<file path="src/rtl/mux_bus_arbiter_if.sv">
// Bus bundle between the two requesters and the shared 2:1 mux arbiter.
// The arbiter connects through the slave modport, the requester side through master.
interface mux_bus_arbiter_if #(
    parameter int BLOCKS = 4,
    parameter int HOLD_W = 4
);
    logic              req_a;
    logic              req_b;
    logic [BLOCKS-1:0] A;
    logic [BLOCKS-1:0] B;
    logic              gnt_a;
    logic              gnt_b;
    logic              Select;
    logic              Enable_bar;
    logic [HOLD_W-1:0] hold_count;
    logic [BLOCKS-1:0] Y_mon;

    modport master (
        output req_a, req_b, A, B,
        input  gnt_a, gnt_b, Select, Enable_bar, hold_count, Y_mon
    );

    modport slave (
        input  req_a, req_b, A, B,
        output gnt_a, gnt_b, Select, Enable_bar, hold_count, Y_mon
    );
endinterface

</file>
<file path="src/rtl/mux_bus_arbiter.sv">
// Arbiter for one shared 74157-style 2:1 mux between requesters A and B.
// Round-robin on ties, optional hold-time preemption, and a dead window with
// the mux disabled between owners so the two sources never overlap.
module mux_bus_arbiter #(
    parameter int BLOCKS      = 4,
    parameter int HOLD_MAX    = 8,
    parameter int TURN_CYCLES = 1,
    parameter int HOLD_W      = $clog2(HOLD_MAX + 2)
) (
    input  logic              clk,
    input  logic              reset_bar,
    mux_bus_arbiter_if.slave  bus
);
    localparam int  TC_W     = (TURN_CYCLES > 1) ? $clog2(TURN_CYCLES) : 1;
    localparam bit  PREEMPT  = (HOLD_MAX != 0);
    // With preemption off the limit is never used; keep it a legal non-zero value.
    localparam int  HOLD_LIM = PREEMPT ? HOLD_MAX : 1;
    localparam int  HOLD_SAT = HOLD_MAX + 1;

    typedef enum logic [1:0] {IDLE, GNT_A, GNT_B, TURN} state_t;

    state_t            state_q, state_n;
    logic              gnt_a_q, gnt_a_n;
    logic              gnt_b_q, gnt_b_n;
    logic              sel_q, sel_n;
    logic              enb_q, enb_n;
    logic [HOLD_W-1:0] hold_q, hold_n;
    logic              last_b_q, last_b_n;   // 1: B owned the bus last
    logic [TC_W-1:0]   turn_q, turn_n;       // TURN cycles still to go after this one

    logic              do_arb, go_turn;
    logic              pick_a, pick_b;
    logic              hold_done;

    // Registered state and outputs; reset drops any grant immediately.
    always_ff @(posedge clk) begin
        if (!reset_bar) begin
            state_q  <= IDLE;
            gnt_a_q  <= 1'b0;
            gnt_b_q  <= 1'b0;
            sel_q    <= 1'b0;
            enb_q    <= 1'b1;
            hold_q   <= '0;
            last_b_q <= 1'b1;
            turn_q   <= '0;
        end else begin
            state_q  <= state_n;
            gnt_a_q  <= gnt_a_n;
            gnt_b_q  <= gnt_b_n;
            sel_q    <= sel_n;
            enb_q    <= enb_n;
            hold_q   <= hold_n;
            last_b_q <= last_b_n;
            turn_q   <= turn_n;
        end
    end

    // Next state: hold/release the current owner, then arbitrate when free.
    always_comb begin
        state_n  = state_q;
        gnt_a_n  = gnt_a_q;
        gnt_b_n  = gnt_b_q;
        sel_n    = sel_q;
        enb_n    = enb_q;
        hold_n   = hold_q;
        last_b_n = last_b_q;
        turn_n   = turn_q;
        go_turn  = 1'b0;

        hold_done = PREEMPT && (hold_q >= HOLD_W'(HOLD_LIM));
        // Tie goes to whoever did not own the bus last.
        pick_a = bus.req_a && (!bus.req_b || last_b_q);
        pick_b = bus.req_b && (!bus.req_a || !last_b_q);
        do_arb = (state_q == IDLE) || ((state_q == TURN) && (turn_q == '0));

        case (state_q)
            GNT_A: begin
                if (!bus.req_a || (hold_done && bus.req_b))
                    go_turn = 1'b1;
                else if (hold_q != HOLD_W'(HOLD_SAT))
                    hold_n = hold_q + 1'b1;
            end
            GNT_B: begin
                if (!bus.req_b || (hold_done && bus.req_a))
                    go_turn = 1'b1;
                else if (hold_q != HOLD_W'(HOLD_SAT))
                    hold_n = hold_q + 1'b1;
            end
            TURN: begin
                if (turn_q != '0)
                    turn_n = turn_q - 1'b1;
            end
            default: ;
        endcase

        // Select is left alone here so it only moves while the mux is disabled.
        if (go_turn) begin
            state_n = TURN;
            gnt_a_n = 1'b0;
            gnt_b_n = 1'b0;
            enb_n   = 1'b1;
            hold_n  = '0;
            turn_n  = TC_W'(TURN_CYCLES - 1);
        end

        if (do_arb) begin
            if (pick_a) begin
                state_n  = GNT_A;
                gnt_a_n  = 1'b1;
                gnt_b_n  = 1'b0;
                sel_n    = 1'b0;
                enb_n    = 1'b0;
                hold_n   = HOLD_W'(1);
                last_b_n = 1'b0;
            end else if (pick_b) begin
                state_n  = GNT_B;
                gnt_a_n  = 1'b0;
                gnt_b_n  = 1'b1;
                sel_n    = 1'b1;
                enb_n    = 1'b0;
                hold_n   = HOLD_W'(1);
                last_b_n = 1'b1;
            end else begin
                state_n  = IDLE;
            end
        end
    end

    assign bus.gnt_a      = gnt_a_q;
    assign bus.gnt_b      = gnt_b_q;
    assign bus.Select     = sel_q;
    assign bus.Enable_bar = enb_q;
    assign bus.hold_count = hold_q;
    assign bus.Y_mon      = enb_q ? '0 : (sel_q ? bus.B : bus.A);
endmodule
</file>
<file path="src/flat_wrapper.sv">
// flat-port wrapper written by rule: the top's interface ports become plain ports
module mux_bus_arbiter_flat 
#(
    parameter int BLOCKS      = 4,
    parameter int HOLD_MAX    = 8,
    parameter int TURN_CYCLES = 1,
    parameter int HOLD_W      = $clog2(HOLD_MAX + 2)
)
  (clk, reset_bar, bus_req_a, bus_req_b, bus_A, bus_B, bus_gnt_a, bus_gnt_b, bus_Select, bus_Enable_bar, bus_hold_count, bus_Y_mon);
  mux_bus_arbiter_if #(.BLOCKS(BLOCKS), .HOLD_W(HOLD_W)) bus_i ();
  input  logic clk;
  input  logic reset_bar;
  input wire logic [$bits(bus_i.req_a)-1:0] bus_req_a;
  input wire logic [$bits(bus_i.req_b)-1:0] bus_req_b;
  input wire logic [$bits(bus_i.A)-1:0] bus_A;
  input wire logic [$bits(bus_i.B)-1:0] bus_B;
  output wire logic [$bits(bus_i.gnt_a)-1:0] bus_gnt_a;
  output wire logic [$bits(bus_i.gnt_b)-1:0] bus_gnt_b;
  output wire logic [$bits(bus_i.Select)-1:0] bus_Select;
  output wire logic [$bits(bus_i.Enable_bar)-1:0] bus_Enable_bar;
  output wire logic [$bits(bus_i.hold_count)-1:0] bus_hold_count;
  output wire logic [$bits(bus_i.Y_mon)-1:0] bus_Y_mon;
  assign bus_i.req_a = bus_req_a;
  assign bus_i.req_b = bus_req_b;
  assign bus_i.A = bus_A;
  assign bus_i.B = bus_B;
  assign bus_gnt_a = bus_i.gnt_a;
  assign bus_gnt_b = bus_i.gnt_b;
  assign bus_Select = bus_i.Select;
  assign bus_Enable_bar = bus_i.Enable_bar;
  assign bus_hold_count = bus_i.hold_count;
  assign bus_Y_mon = bus_i.Y_mon;
  mux_bus_arbiter #(.BLOCKS(BLOCKS), .HOLD_MAX(HOLD_MAX), .TURN_CYCLES(TURN_CYCLES), .HOLD_W(HOLD_W)) u_core (.clk(clk), .reset_bar(reset_bar), .bus(bus_i));
endmodule
</file>
<file path="config.mk">
export PLATFORM = asap7
export DESIGN_NAME = mux_bus_arbiter_flat
export DESIGN_NICKNAME = d
export VERILOG_FILES = /design/src/rtl/mux_bus_arbiter_if.sv /design/src/rtl/mux_bus_arbiter.sv /design/src/flat_wrapper.sv
export SDC_FILE = /design/constraint.sdc
export NUM_CORES = 1
export LEC_CHECK = 0
export ABC_AREA = 1
export BUFFER_PORTS_ARGS = -buffer_cell BUFx2_ASAP7_75t_R
export CAP_MARGIN = 10
export CORE_AREA = 1 1 5.6 5.8
export CORNER = TC
export DETAILED_ROUTE_END_ITERATION = 16
export DIE_AREA = 0 0 6.6 6.8
export PLACE_DENSITY = 0.82
export SLEW_MARGIN = 25
export SYNTH_ARGS = -nofsm -noshare
export SYNTH_HDL_FRONTEND = slang
export SYNTH_SLANG_ARGS = --single-unit
</file>
<file path="constraint.sdc">
# times in ps, capacitances in fF
create_clock -name clk -period 580 [get_ports clk]
set_input_delay 0 -clock clk [delete_from_list [all_inputs] [get_ports clk]]
set_output_delay 0 -clock clk [all_outputs]
set_load 10 [all_outputs]
</file>
Word level (Yosys, flattened, before mapping). Index checks and enable logic that the tools add are counted.

Reduce and logical (&&, ||, !) cells: 18. Bitwise logic cells: 2. Equal/unequal tests: 4. Mux-type cells: 32. Order comparisons: 1. Add/subtract/negate cells: 2.

Operator list (count): two-way mux 4 bit (9); two-way mux 1 bit (17); two-way mux 2 bit (4); case mux 4 bit (2 select lines) (1); logical AND 1 bit (5); logical OR 1 bit (5); adder 4 x 1 -> 4 bit (second input constant) (1); == test 2 bit (second input constant) (2); greater-or-equal comparator 4 bit (second input constant) (1); != test 4 bit (second input constant) (1); nonzero test 2 bit (2); logical NOT 1 bit (3); == test 2 x 1 -> 1 bit (second input constant) (1); logical NOT 2 bit (1); NOT 1 bit (2); case mux 1 bit (2 select lines) (1); AND reduction 2 bit (1); OR reduction 2 bit (1); subtractor 1 bit (second input constant) (1).

Input port bits: 12. Register bits: 12. Output and inout bits: 12. Word-level logic and storage cells: 67.

Depth between registers and ports, before layout. Gate-level depths: netlist (run 1).

Depth in word-level cells: 9. Gate-level depth with buffers: 8. Gate-level depth less buffers: 8.

Least setup slack after synthesis (run 1). Ideal clock, no wire load.

Path type: flip-flop to flip-flop. From: register u_core.hold_q[3] (netlist: u_core.bus.hold_count[3]). To: register u_core.hold_q[0] (netlist: u_core.bus.hold_count[0]). Arrival time: 202.1 ps. Setup time: 21.5 ps. Stages on the path, launching flop included: 8. Period minus slack after synthesis: 223.6 ps. Slack: 356.4 ps. Data required time: 558.5 ps. Cell sequence: DFFHQNx1 -> INVx2 -> AOI21x1 -> NAND2x1 -> AOI21x1 -> NAND2x1 -> NAND2x1 -> AOI21x1.

Longest elaborated chain between the ends: 9. Elaborated cells between the ends (all ways): 17. Those cells by class: order compare (1); eq/ne (1); mux (11); reduce/logical (4).

RTL lines: start, declared (line mux_bus_arbiter.sv:27) `logic [HOLD_W-1:0] hold_q, hold_n;`; start signal, assigned (line mux_bus_arbiter.sv:52) `hold_q <= hold_n;`; greater-or-equal comparator 4 bit (line mux_bus_arbiter.sv:70) `hold_done = PREEMPT && (hold_q >= HOLD_W'(HOLD_LIM));`; logical AND 1 bit, on equally long branches (line mux_bus_arbiter.sv:84, mux_bus_arbiter.sv:78); logical OR 1 bit, on equally long branches (line mux_bus_arbiter.sv:84, mux_bus_arbiter.sv:78); two-way mux 4 bit, or another cell as far along (line mux_bus_arbiter.sv:84) `if (!bus.req_b || (hold_done && bus.req_a))`; case mux 4 bit (2 select lines) or case mux 1 bit (2 select lines) (tied branches) (line mux_bus_arbiter.sv:76) `case (state_q)`; two-way mux 4 bit * (line mux_bus_arbiter.sv:97) `if (go_turn) begin`; two-way mux 4 bit (line mux_bus_arbiter.sv:115) `end else if (pick_b) begin`; two-way mux 4 bit (line mux_bus_arbiter.sv:107) `if (pick_a) begin`; two-way mux 4 bit * (line mux_bus_arbiter.sv:106) `if (do_arb) begin`.

Every way passes the cells marked *; elsewhere a longest branch is shown, timed or not. A chain may end at the register's enable or synchronous reset.

Worst setup path after layout (run 1).
From: register u_core.state_q[0]. To: register u_core.enb_q (netlist: u_core.bus.Enable_bar).

Longest elaborated chain between the ends: 6. Elaborated cells between the ends (all ways): 11. Those cells by class: eq/ne (3); mux (5); reduce/logical (3).

RTL lines: start, declared (line mux_bus_arbiter.sv:22) `state_t state_q, state_n;`; start signal, assigned (line mux_bus_arbiter.sv:47) `state_q <= state_n;`; == test 2 bit or == test 2 x 1 -> 1 bit (tied branches) (line mux_bus_arbiter.sv:76); case mux 1 bit (2 select lines) (line mux_bus_arbiter.sv:76); two-way mux 1 bit (line mux_bus_arbiter.sv:97); two-way mux 1 bit (line mux_bus_arbiter.sv:115); two-way mux 1 bit (line mux_bus_arbiter.sv:107); two-way mux 1 bit * (line mux_bus_arbiter.sv:106); end signal, assigned (line mux_bus_arbiter.sv:51) `enb_q <= enb_n;`; end, declared (line mux_bus_arbiter.sv:26) `logic enb_q, enb_n;`.

Marks and branches as above.

==> results.md, run 1 <==
Run status:
- The flow ran to the end, and the final reports show no timing, DRC or antenna violations.

Finish:
- The share of post-route cells with drive strength above 1 is a little under half.
- The number of antenna diodes in the final layout is 0.
- The area growth from synthesis to layout is 29.4%.
- The number of nets in the final layout is about 130.

Run:
- Across the run, the number of max-cap violations was 0.

STA:
- The measured slew at the worst slew-check pin is 55.5 ps.
- After layout, the worst path uses a little under two fifths of the clock period.
- In this run the tightest slew margin relative to its limit is 82.7%.
- The count of final max-slew check failures came to 0.
- The maximum clock frequency is 4590 MHz.
- Hold is met by between 10 and 15 ps.
- Counting I/O delays and the setup requirement, the final critical path takes 218 ps.
- The largest clock skew in the final design is roughly 3.2 ps.
- The number of endpoints failing setup at the final stage is 0.
- The count of final hold-check violations was 0.
- The total negative setup slack is 0 ps.
- Setup repair after global routing left no endpoint under its margin.

Route:
- Once detail routing completed, the nets flagged for antenna violations numbered 0.
- The first detailed-routing pass ran for 2 iterations.
- Dividing the detail-routed via count by the number of cells gives 5.49.
- After detailed routing, the M4 layer carries 15 um of wire.
- The length of routed wiring on M2 is approximately 69 um.
- After detailed routing, the average wire length per cell comes to 1.29 um.
- The final layout contains routed wiring with a total length of 196 um.
- The final route contains 834 vias.
- The number of DRC violations after detailed routing is 0.
- After the first detailed-routing iteration, the DRC count stood at 16.
- The routed length on M3 is 97 um.

Die:
- The area of the placeable core is 20.8 um2.
- The floorplan step defined a die boundary enclosing 44.9 um2.
- In this run the vertical extent of the chip is 6.80 um.
- The initialized floorplan defines 17 standard-cell rows.
- In this run the horizontal extent of the chip is 6.60 um.
- The initial standard-cell utilization of the core is 51.7%.
- The count of pins on the block boundary is 24.

Global routing:
- The total grt overflow is 0.
- The overall track demand over capacity in global routing is 6.20%.
- Entering global routing, the biggest net connects 8 pins.
- The via count of the first global-routing pass is 827.
- The first global-routing pass estimated 336 um of wire.

Synth:
- The synthesized instance count is 90.
- In the synthesized netlist, the cells that appear most often are 12 x INVx1, 12 x NAND2x1, 11 x DFFHQNx1, 11 x OA21x2, 10 x AOI21x1.
- By area the synthesized netlist is led by DFFHQNx1 30%, AOI21x1 11%, OA21x2 10%, NAND2x1 9.8%, INVx1 4.9%.
- The synthesized area divided by synthesized cell count is 0.120 um2.
- For this run, asynchronously set or reset flops after synthesis account for 0%.
- The netlist uses 20 different library cells.
- The proportion of synthesized chip area in sequential cells is 29.8%.
- In this run, synthesis produced a sequential element count of 11.
- The cell area after synthesis is 10.8 um2.
- The biggest area contributor in the post-synthesis netlist is DFFHQNx1.
- Of the post-synthesis cell area, the dominant cell type holds 29.8%.
- When the netlist entered floorplanning its net count stood at 102.
- The dominant synthesized flop cell is DFFHQNx1.
- For this run, the number of Yosys warnings is 1.

CTS:
- In this run, CTS created clock tree buffers numbering 3.
- Counting every sink on the clock net gives 11.
- The root buffer cell is BUFx2.
- The depth of the CTS H-tree is 1.
- The TritonCTS clock tree is built.
- The clock transition at the register clock pins on the worst setup and hold paths after CTS is 23 ps.
- For the worst-skew pair, the clock arrives at the later sink with an insertion delay of approximately 41 ps.
- The worst-case clock buffer depth is 2.
- In this run the post-CTS setup repair buffer count came out at 0.

Power:
- The design draws 0.0837 mW.
- Summed over all cells, the static leakage comes to 11.3 nW.
- The power per standard cell area is 6010 nW/um2.
- The maximum VDD drop is approximately 0.0021 V.

Setup path:
- The critical setup path kind is register to register.
- The critical path data arrival time is between 200 and 250 ps.
- The required time of the worst setup path is 611 ps.
- The worst register-to-register path has a setup slack of roughly 360 ps.
- The worst setup path is launched from a register.
- The endpoint kind of the worst setup timing path is a register.
- The worst setup path startpoint is u_core.state_q[0].
- The highest net fanout along the worst path is 5.
- The startpoint of the worst-slack reg-to-reg timing path is u_core.state_q[0].

Worst hold path:
- The tightest min-delay check is of the input port to register type.
- The start point of the worst hold path is reset_bar.

Place:
- Port buffering added 23 buffers.
- The placer congestion estimate is 0.484.
- The total half-perimeter wirelength after legalization and detailed placement is 167 um.
[flip-flops by register name, indices dropped and copies added, names as in the netlist]
signal                 count
u_core.bus.gnt_b           1
u_core.bus.Enable_bar      1
u_core.bus.gnt_a           1
u_core.bus.hold_count      4
u_core.state_q             2
u_core.bus.Select          1
u_core.last_b_q            1
[power by group]
part	total [mW]	internal, mW	switching [mW]
Combinational	0.0345	0.0115	0.0230
Clock	0.0205	0.0125	0.00802
Sequential	0.0287	0.0259	0.00277
[what timing repair did]
action / CTS / global route
endpoints found under the setup margin: 0 / 0
gates resized for setup: 0 / 0
hold buffers: 1 / 0
hold endpoints to repair: 6 / 0
[routing by layer]
layer  vias up  track usage [%]  share of wire, %
M1         344                -                 -
M6           0                0                 0
M4          24             3.24               7.7
M5           0             3.02               7.1
M3          41             12.4                49
M2         425             11.8                35
M7           -                0                 0
[per-stage QoR]
| step | util (%) | cell area (um2) | setup WS [ps] | std cells |
|---|---|---|---|---|
| after detailed placement | 64.5 | 13.4 | 361 | 147 |
| final | 66.9 | 13.9 | 362 | 152 |
| after global routing | 66.9 | 13.9 | 354 | 152 |
| after global placement | 64.5 | 13.4 | 366 | 147 |
| after CTS | 66.9 | 13.9 | 362 | 152 |
| after floorplan | - | 10.8 | 356 | 90 |
[worst max-delay path, stage by stage, from the launching register on]
cell      delay (ps)
DFFHQNx1          69
INVx3             16
NOR2x2            20
NOR2x2            24
NAND2x1           30
NAND2x1           16
INVx2             12
AO21x2            21
[worst paths after layout]
| path | endpoint | cells after the start |
|---|---|---|
| max | u_core.bus.Enable_bar | 7 |
| min | u_core.bus.Select | 4 |
| max reg2reg | u_core.bus.Enable_bar | 7 |
| min reg2reg | u_core.bus.gnt_a | 3 |
[cells by family (layout without fill, tap and decap cells)]
| logic type | after synthesis | after routing | synth area share [%] |
|---|---|---|---|
| buffers and inverters | 19 | 47 | 8.81 |
| DFF | 11 | 11 | 29.8 |
| and+or+nand+nor | 31 | 31 | 32.1 |
| AOI/OAI and AO/OA | 29 | 29 | 29.3 |
[area by class of cell]
type,instances,area [um2]
multi-input combinational,60,6.60
clock buffer,4,0.423
fill,115,6.90
sequential,11,3.21
inverter,19,0.948
timing repair buffer,24,1.75
tap,34,0.991
[cell usage in the layout, fill, tap and decap left out, types with 3 or more instances in the layout]
master / netlist / layout
BUFx2: 0 / 27
OA21x2: 11 / 11
NAND2x1: 12 / 12
INVx2: 6 / 6
NOR3x1: 3 / 3
DFFHQNx1: 11 / 11
NOR2x1: 6 / 6
AOI21x1: 10 / 10
NOR2x2: 3 / 3
INVx1: 12 / 12
OAI21x1: 3 / 3
No activity file was read; power rests on OpenSTA's default activity.
==> run 2: changes to the inputs <==
- CORE_AREA: 1 1 5.6 5.8 -> 1 1 6 6.2
- DIE_AREA: 0 0 6.6 6.8 -> 0 0 7 7.2
- PLACE_DENSITY: 0.82 -> 0.75
- clock period: 580 -> 180 ps (I/O delays scaled with it)
==> results.md, run 2 (synthesis gave the netlist of run 1 again) <==
Die:
- The area of the placeable core came to 24.1 um2 (+16%).
- The total die area is 50.4 um2 (+12%).
- The die span in y is 7.20 um (+5.9%).
- The initial standard-cell utilization of the core is 44.6% (-7.1 points).
- The width of the chip is 7 um (+6.1%).
- The count of standard-cell rows is 18 (+1).
- The count of pins on the block boundary came to 24 (unchanged).

Route:
- The number of DRC violations after detailed routing is 0 (unchanged).
- The overall routed net length is 210 um (+7.1%).
- The detailed-route vias per instance came to 5.40 (-1.6%).
- The routed length per instance is 1.25 um (-3.1%).
- The first-pass iteration count of the detailed router came to 2 (unchanged).
- The count of routing violations after the opening detailed-route iteration is 8 (-8).
- The total number of vias was 907 (+8.8%).
- The remaining number of nets flagged by the antenna check after routing is 0 (unchanged).

Place:
- The number of buffer cells added on primary ports is 23 (unchanged).
- The placer congestion estimate is 0.482 (-0.45%).
- The total half-perimeter wirelength after legalization and detailed placement came to 176 um (+5.0%).

Setup path:
- Among cell families on the critical path, the largest total delay comes from simple AND/OR/NAND/NOR gates.
- The critical setup path kind is register to register.
- The critical path's largest stage delay is 62 ps (-7 ps).
- Among all stages on the critical path, the largest delay is contributed by DFFHQNx1.
- The critical path data arrival time is 244 ps (-4 ps).
- The register-to-register setup slack was -29 ps (-391 ps).
- The endpoint of the worst-slack reg-to-reg timing path is u_core.bus.hold_count[3].
- The depth of the worst register-to-register path is 7 (unchanged).
- The number of cells on the critical path came to 7 (unchanged).
- The highest net fanout along the worst path is 5 (unchanged).
- Walking the worst path, the cells encountered are BUFx3 > NOR2x2 > NOR2x2 > BUFx3 > INVx3 > AND4x1 > NOR3x1.
- The worst setup path is launched from a register.
- The required time of the worst setup path is 215 ps (-396 ps).
- The number of buffer and inverter instances along the worst setup path is 3 (+1).
- The endpoint kind of the worst setup timing path is a register.
- The startpoint of the worst-slack reg-to-reg timing path is u_core.state_q[0].

Finish:
- The most common cell after layout, fill and taps aside is BUFx2.
- The number of fillers in the final layout is 139 (+21%).
- The top cell types in the final layout, fill and taps aside, are 21 x BUFx2, 14 x BUFx3, 11 x OA21x2, 11 x NAND2x1, 11 x DFFHQNx1.
- Relative to the synthesized area, the layout overhead comes to 47.7%.
- The flip-flop count of the largest register after layout came to 4 (unchanged).
- The share of post-route cells with drive strength above 1 is 56.1% (+8.6 points).
- The number of nets in the final layout came to 145 (+11%).
- The antenna diode count is 0 (unchanged).

Power:
- The final total power is 0.273 mW (+230%).
- The maximum VDD drop came to 0.00576 V (+170%).
- The power per standard cell area is 17200 nW/um2 (+190%).
- The static leakage power is 15.4 nW (+37%).

Run:
- The number of max-cap violations is 0 (unchanged).

STA:
- The count of final hold-check violations is 0 (unchanged).
- The final period utilization is 116% (+79 points).
- The maximum clock frequency came to 4780 MHz (+4.2%).
- The total negative setup slack was -250 ps (-250 ps).
- The least setup slack across all paths after layout is -29.0 ps (-391 ps).
- The largest clock skew in the final design is 2.52 ps (-0.679 ps).
- The count of final max-slew check failures is 0 (unchanged).
- The measured slew at the worst slew-check pin is 56.9 ps (+1.44 ps).
- The normalized max-slew margin is 82.2% (-0.45 points).
- Setup repair after global routing could not meet its margin everywhere.
- The final critical-path required period is 209 ps (-8.79 ps).
- The number of endpoints failing setup at the final stage was 15 (+15).

Global routing:
- The via count of the first global-routing pass is 867 (+4.8%).
- The wire length of the first global-routing pass is 351 um (+4.5%).
- The total grt overflow is 0 (unchanged).
- The overall track demand over capacity in global routing is 5.47% (-0.73 points).
- The largest net degree at the start of global routing was 7 (-1).

Worst hold path:
- The path with the worst hold slack has its endpoint at u_core.bus.hold_count[0].
- The worst hold path begins at reset_bar.
- The hold-critical path depth is 4 (unchanged).
- The kind of path behind the tightest hold check is input port to register.

CTS:
- The CTS sink count was 11 (unchanged).
- The clock transition at the register clock pins on the worst setup and hold paths after CTS is 21 ps (-2 ps).
- The clock latency of the later-clocked register in the worst-skew pair is 40 ps (about the same).
- The depth of the CTS H-tree came to 1 (unchanged).
- The worst-case clock buffer depth was 2 (unchanged).
- CTS placed an instance of BUFx2 at the clock tree root.
- The total clock buffers created by CTS is 3 (unchanged).
- The TritonCTS clock tree is built.

Run status:
- The checks that failed: negative setup slack.
- The flow ran to the end, but the final reports show violations.
-- run 2: area by class of cell --
class | count | area, um2 | share of cell area (%)
clock buffers | 4 | 0.292 | 1.83
inverters | 19 | 1.02 | 6.42
multi-input cells | 60 | 6.72 | 42.3
well taps | 36 | 1.05 | 6.61
repair buffers | 38 | 3.60 | 22.7
flip-flops and latches | 11 | 3.21 | 20.2
-- run 2: how the worst max path moves through the flow --
stage                                        start                        to  slack (ps)
after floorplan           u_core.bus.hold_count[3]  u_core.bus.hold_count[0]         -36
after global placement           u_core.state_q[1]     u_core.bus.Enable_bar         -32
after detailed placement         u_core.state_q[1]     u_core.bus.Enable_bar         -36
after CTS                        u_core.state_q[0]  u_core.bus.hold_count[3]         -31
after global routing             u_core.state_q[0]     u_core.bus.Enable_bar         -35
final                            u_core.state_q[0]  u_core.bus.hold_count[3]         -29
-- run 2: worst register-to-register path: stages, from the launching register on --
cell,delay (ps)
DFFHQNx1,62
BUFx3,27
NOR2x2,17
NOR2x2,21
BUFx3,25
INVx3,8
AND4x1,32
NOR3x1,13
-- run 2: per-stage QoR --
step           utilization [%]  cell area, um2  std cells  hold slack [ps]  setup slack (ps)
6_report                  65.8            15.9        168             12.2             -29.0
2_1_floorplan                -            10.9         90             17.3             -35.9
3_5_place_dp              59.6            14.4        158             40.8             -35.7
3_3_place_gp              59.6            14.4        158             40.9             -31.6
4_1_cts                   63.7            15.4        165             11.5             -31.2
5_1_grt                   65.8            15.9        168             10.5             -35.0
-- run 2: per-layer routing --
| layer | global-route usage, % | routed length [um] | vias to the layer above |
|---|---|---|---|
| M1 | - | - | 372 |
| M2 | 10.9 | 79 | 462 |
| M3 | 10.4 | 100 | 49 |
| M4 | 2.13 | 14 | 24 |
| M5 | 3.53 | 15 | 0 |
| M6 | 0 | 0 | 0 |
| M7 | 0 | 0 | - |
-- run 2: power breakdown --
| group | total (mW) | internal [mW] | switching (mW) |
|---|---|---|---|
| Combinational | 0.135 | 0.0552 | 0.0797 |
| Clock | 0.0466 | 0.0225 | 0.0241 |
| Sequential | 0.0920 | 0.0836 | 0.00834 |
| Total | 0.273 | 0.161 | 0.112 |
-- run 2: what timing repair did --
item                                    CTS  global route
pin swaps                                10             3
setup buffers                             2             3
endpoints found under the setup margin   16            17
hold endpoints to repair                  5             0
resized for setup                        17             7
hold buffers                              1             0
==> run 3: changes to the inputs <==
- ABC_AREA: 1 -> unset
- PLACE_DENSITY: 0.75 -> 0.76
==> results.md, run 3 <==
Run status:
- The run finished, with violations left.
- The checks that failed: negative setup slack.

Setup path:
- The critical path's largest stage delay is 70 ps (+9 ps).
- The kind of cell with the highest combined delay along the critical path is simple AND/OR/NAND/NOR gates.
- STA classifies the critical path endpoint as a register.
- The critical path data arrival time is 250 ps (+6 ps).
- The highest net fanout along the worst path is 4 (-1).
- The slowest stage of the critical path belongs to the cell DFFHQNx1.
- The critical setup path kind is register to register.
- The signal on the critical path passes through INVx2 > MAJx2 > OA21x2 > AND5x2 > AND3x2.
- The required time of the worst setup path is 212 ps (-3 ps).
- The startpoint kind of the worst setup timing path is a register.
- The number of buffer and inverter instances along the worst setup path was 1 (-2).

Synth:
- The synthesized flop and latch total is 11 (unchanged).
- The proportion of synthesized chip area in sequential cells is 28.7% (-1.1 points).
- The net count of the mapped netlist is 109 (+6.9%).
- The proportion of netlist area held by the largest area contributor is 28.7% (-1.1 points).
- The adder-cell area share of the yosys netlist came to 1.17% (+1.2 points).
- Sorting the synthesized cells by area gives the leading types as DFFHQNx1 29%, AO21x1 11%, AND2x2 9.4%, OA21x2 8.2%, INVx1 4.7%.
- In the synthesized netlist the dominant register cell turns out to be DFFHQNx1.
- The count of different cell masters after synthesis came to 27 (+35%).
- The synthesized area divided by synthesized cell count is 0.115 um2 (-3.6%).
- The synthesized instance count came to 97 (+7.8%).
- The synthesized-area fraction occupied by xor and xnor cells came to 1.56% (+1.6 points).
- In the synthesized netlist, the cells that appear most often are 14 x AO21x1, 12 x AND2x2, 12 x INVx1.
- The largest family of logic cells by synthesized area is simple AND/OR/NAND/NOR gates.
- The cell area after synthesis came to 11.2 um2 (+3.9%).
- The complex-gate fraction of the synthesized area came to 28.7% (-0.59 points).
- The fraction of registers with async set or reset after synthesis is 0% (unchanged).
- The cell type with the highest aggregate area in the netlist is DFFHQNx1.
- The Yosys warning count came to 1 (unchanged).
- The most common cell in the synthesized netlist is AO21x1.
- The post-synthesis share of cell area spent on and, or, nand and nor gates was 29.9% (-2.3 points).

Finish:
- Leaving out fill and tap cells, the most frequent cells in the layout are 24 x BUFx2, 16 x BUFx3, 14 x AO21x1, 11 x AND2x2, 11 x DFFHQNx1.
- The number of nets in the final layout is 154 (+6.2%).
- The final design area excluding fillers came to 16.2 um2 (+1.9%).
- The most common cell after layout, fill and taps aside is BUFx2.
- The number of fillers in the final layout came to 138 (-0.72%).
- The antenna diode count is 0 (unchanged).
- The share of post-route cells with drive strength above 1 is 61.7% (+5.6 points).
- Compared with the post-synthesis result, the final layout area differs by 44.8%.
- The flip-flop count of the largest register after layout is 4 (unchanged).

STA:
- The post-route worst hold slack is 4.90 ps (-7.27 ps).
- The number of endpoints failing setup at the final stage is 15 (unchanged).
- The measured slew at the worst slew-check pin was 56.4 ps (-0.487 ps).
- The count of final max-slew check failures is 0 (unchanged).
- Setup repair after global routing could not meet its margin everywhere.
- The normalized max-slew margin is 82.4% (+0.15 points).
- The count of final hold-check violations is 0 (unchanged).
- The final critical-path required period is 218 ps (+9.00 ps).
- The final period utilization is 121% (+5.0 points).
- The maximum clock frequency is 4590 MHz (-4.1%).
- The largest clock skew in the final design came to 3.00 ps (+0.479 ps).
- The least setup slack across all paths after layout is -38.0 ps (-9.00 ps).

Route:
- The detailed-route vias per instance came to 5.68 (+5.2%).
- The number of DRC violations after detailed routing is 0 (unchanged).
- The overall routed net length came to 245 um (+17%).
- The first-pass iteration count of the detailed router is 2 (unchanged).
- The total number of vias is 1005 (+11%).
- The routed length per instance is 1.38 um (+11%).
- The remaining number of nets flagged by the antenna check after routing is 0 (unchanged).
- The count of routing violations after the opening detailed-route iteration is 10 (+2).

Power:
- The static leakage power is 16.0 nW (+3.4%).
- The final total power was 0.352 mW (+29%).
- The maximum VDD drop was 0.0111 V (+93%).
- The power per standard cell area came to 21700 nW/um2 (+26%).

Die:
- The count of pins on the block boundary is 24 (unchanged).
- The count of standard-cell rows is 18 (unchanged).
- The initial standard-cell utilization of the core came to 46.3% (+1.8 points).
- The die span in y is 7.20 um (unchanged).
- The total die area was 50.4 um2 (unchanged).
- The width of the chip came to 7 um (unchanged).
- The area of the placeable core is 24.1 um2 (unchanged).

CTS:
- The total clock buffers created by CTS was 3 (unchanged).
- The tree is rooted in a BUFx2.
- The clock transition at the register clock pins on the worst setup and hold paths after CTS came to 22 ps (about the same).
- The clock latency of the later-clocked register in the worst-skew pair is 41 ps (about the same).
- The worst-case clock buffer depth is 2 (unchanged).
- The CTS sink count is 11 (unchanged).
- TritonCTS built the clock tree.
- The depth of the CTS H-tree was 1 (unchanged).

Place:
- The instance area after placement came to 15.1 um2 (+5.1%).
- The number of buffer cells added on primary ports is 23 (unchanged).
- The placer congestion estimate is 0.510 (+6.0%).
- The worst setup timing slack at the placement stage is -41.0 ps (-5.28 ps).
- The total half-perimeter wirelength after legalization and detailed placement is 202 um (+15%).

Global routing:
- The overall track demand over capacity in global routing came to 6.30% (+0.83 points).
- The via count of the first global-routing pass came to 1000 (+15%).
- The largest net degree at the start of global routing is 10 (+3).
- The wire length of the first global-routing pass came to 412 um (+17%).
- The total grt overflow is 0 (unchanged).

Worst hold path:
- The kind of path behind the tightest hold check is input port to register.

Run:
- The number of max-cap violations is 0 (unchanged).
-- run 3: power breakdown --
part           leakage (nW)  switching (mW)  internal, mW
registers              2.46          0.0127        0.0905
logic                  13.2           0.106        0.0951
clock network         0.273          0.0250        0.0225
total                  16.0           0.144         0.208
-- run 3: area by class of cell --
type                       count  area [um2]  area share [%]
multi-input combinational     67        6.91            42.7
inverter                      16       0.889            5.49
clock buffer                   4       0.292            1.80
timing repair buffer          43        3.85            23.8
sequential                    11        3.21            19.8
tap                           36        1.05            6.48
-- run 3: layer usage --
layer  GRT usage (%)  routed length [um]  share of wire, %
M5              1.72                  10               4.1
M4              2.54                  26                11
M3              13.2                 121                49
M7                 0                   0                 0
M2              13.1                  86                35
M6                 0                   0                 0
-- run 3: kinds of logic (layout without fill, tap and decap cells) --
family | count (synthesis) | after routing
AOI/OAI and AO/OA | 31 | 31
xor gates and xnor gates | 1 | 1
adders and majority gates | 1 | 1
buffers and inverters | 19 | 63
DFF | 11 | 11
and+or+nand+nor | 34 | 34
-- run 3: per-stage QoR --
step	utilization, %	instances	TNS (ps)
after floorplan	-	97	-216
after global placement	62.6	169	-264
after detailed placement	62.6	169	-286
after CTS	66.7	176	-361
after global routing	67.1	177	-475
final	67.1	177	-375
-- run 3: path summary, 6_finish.rpt --
kind	startpoint	to	slack (ps)	cells after the start
min	reset_bar	u_core.bus.gnt_b	5	3
max	u_core.state_q[0]	u_core.bus.hold_count[2]	-38	5
min reg2reg	u_core.bus.Enable_bar	u_core.bus.Enable_bar	80	2
max reg2reg	u_core.state_q[0]	u_core.bus.hold_count[2]	-38	5
-- run 3: worst min-delay path, stage by stage --
cell and delay, ps:
BUFx2 15, BUFx2 26, OA21x2 21
-- run 3: repair_timing --
action,4_1_cts,5_1_grt
pin swaps,9,1
setup buffers,1,1
endpoints found under the setup margin,16,16
resized for setup,17,0
hold endpoints to repair,5,0
hold buffers,2,0
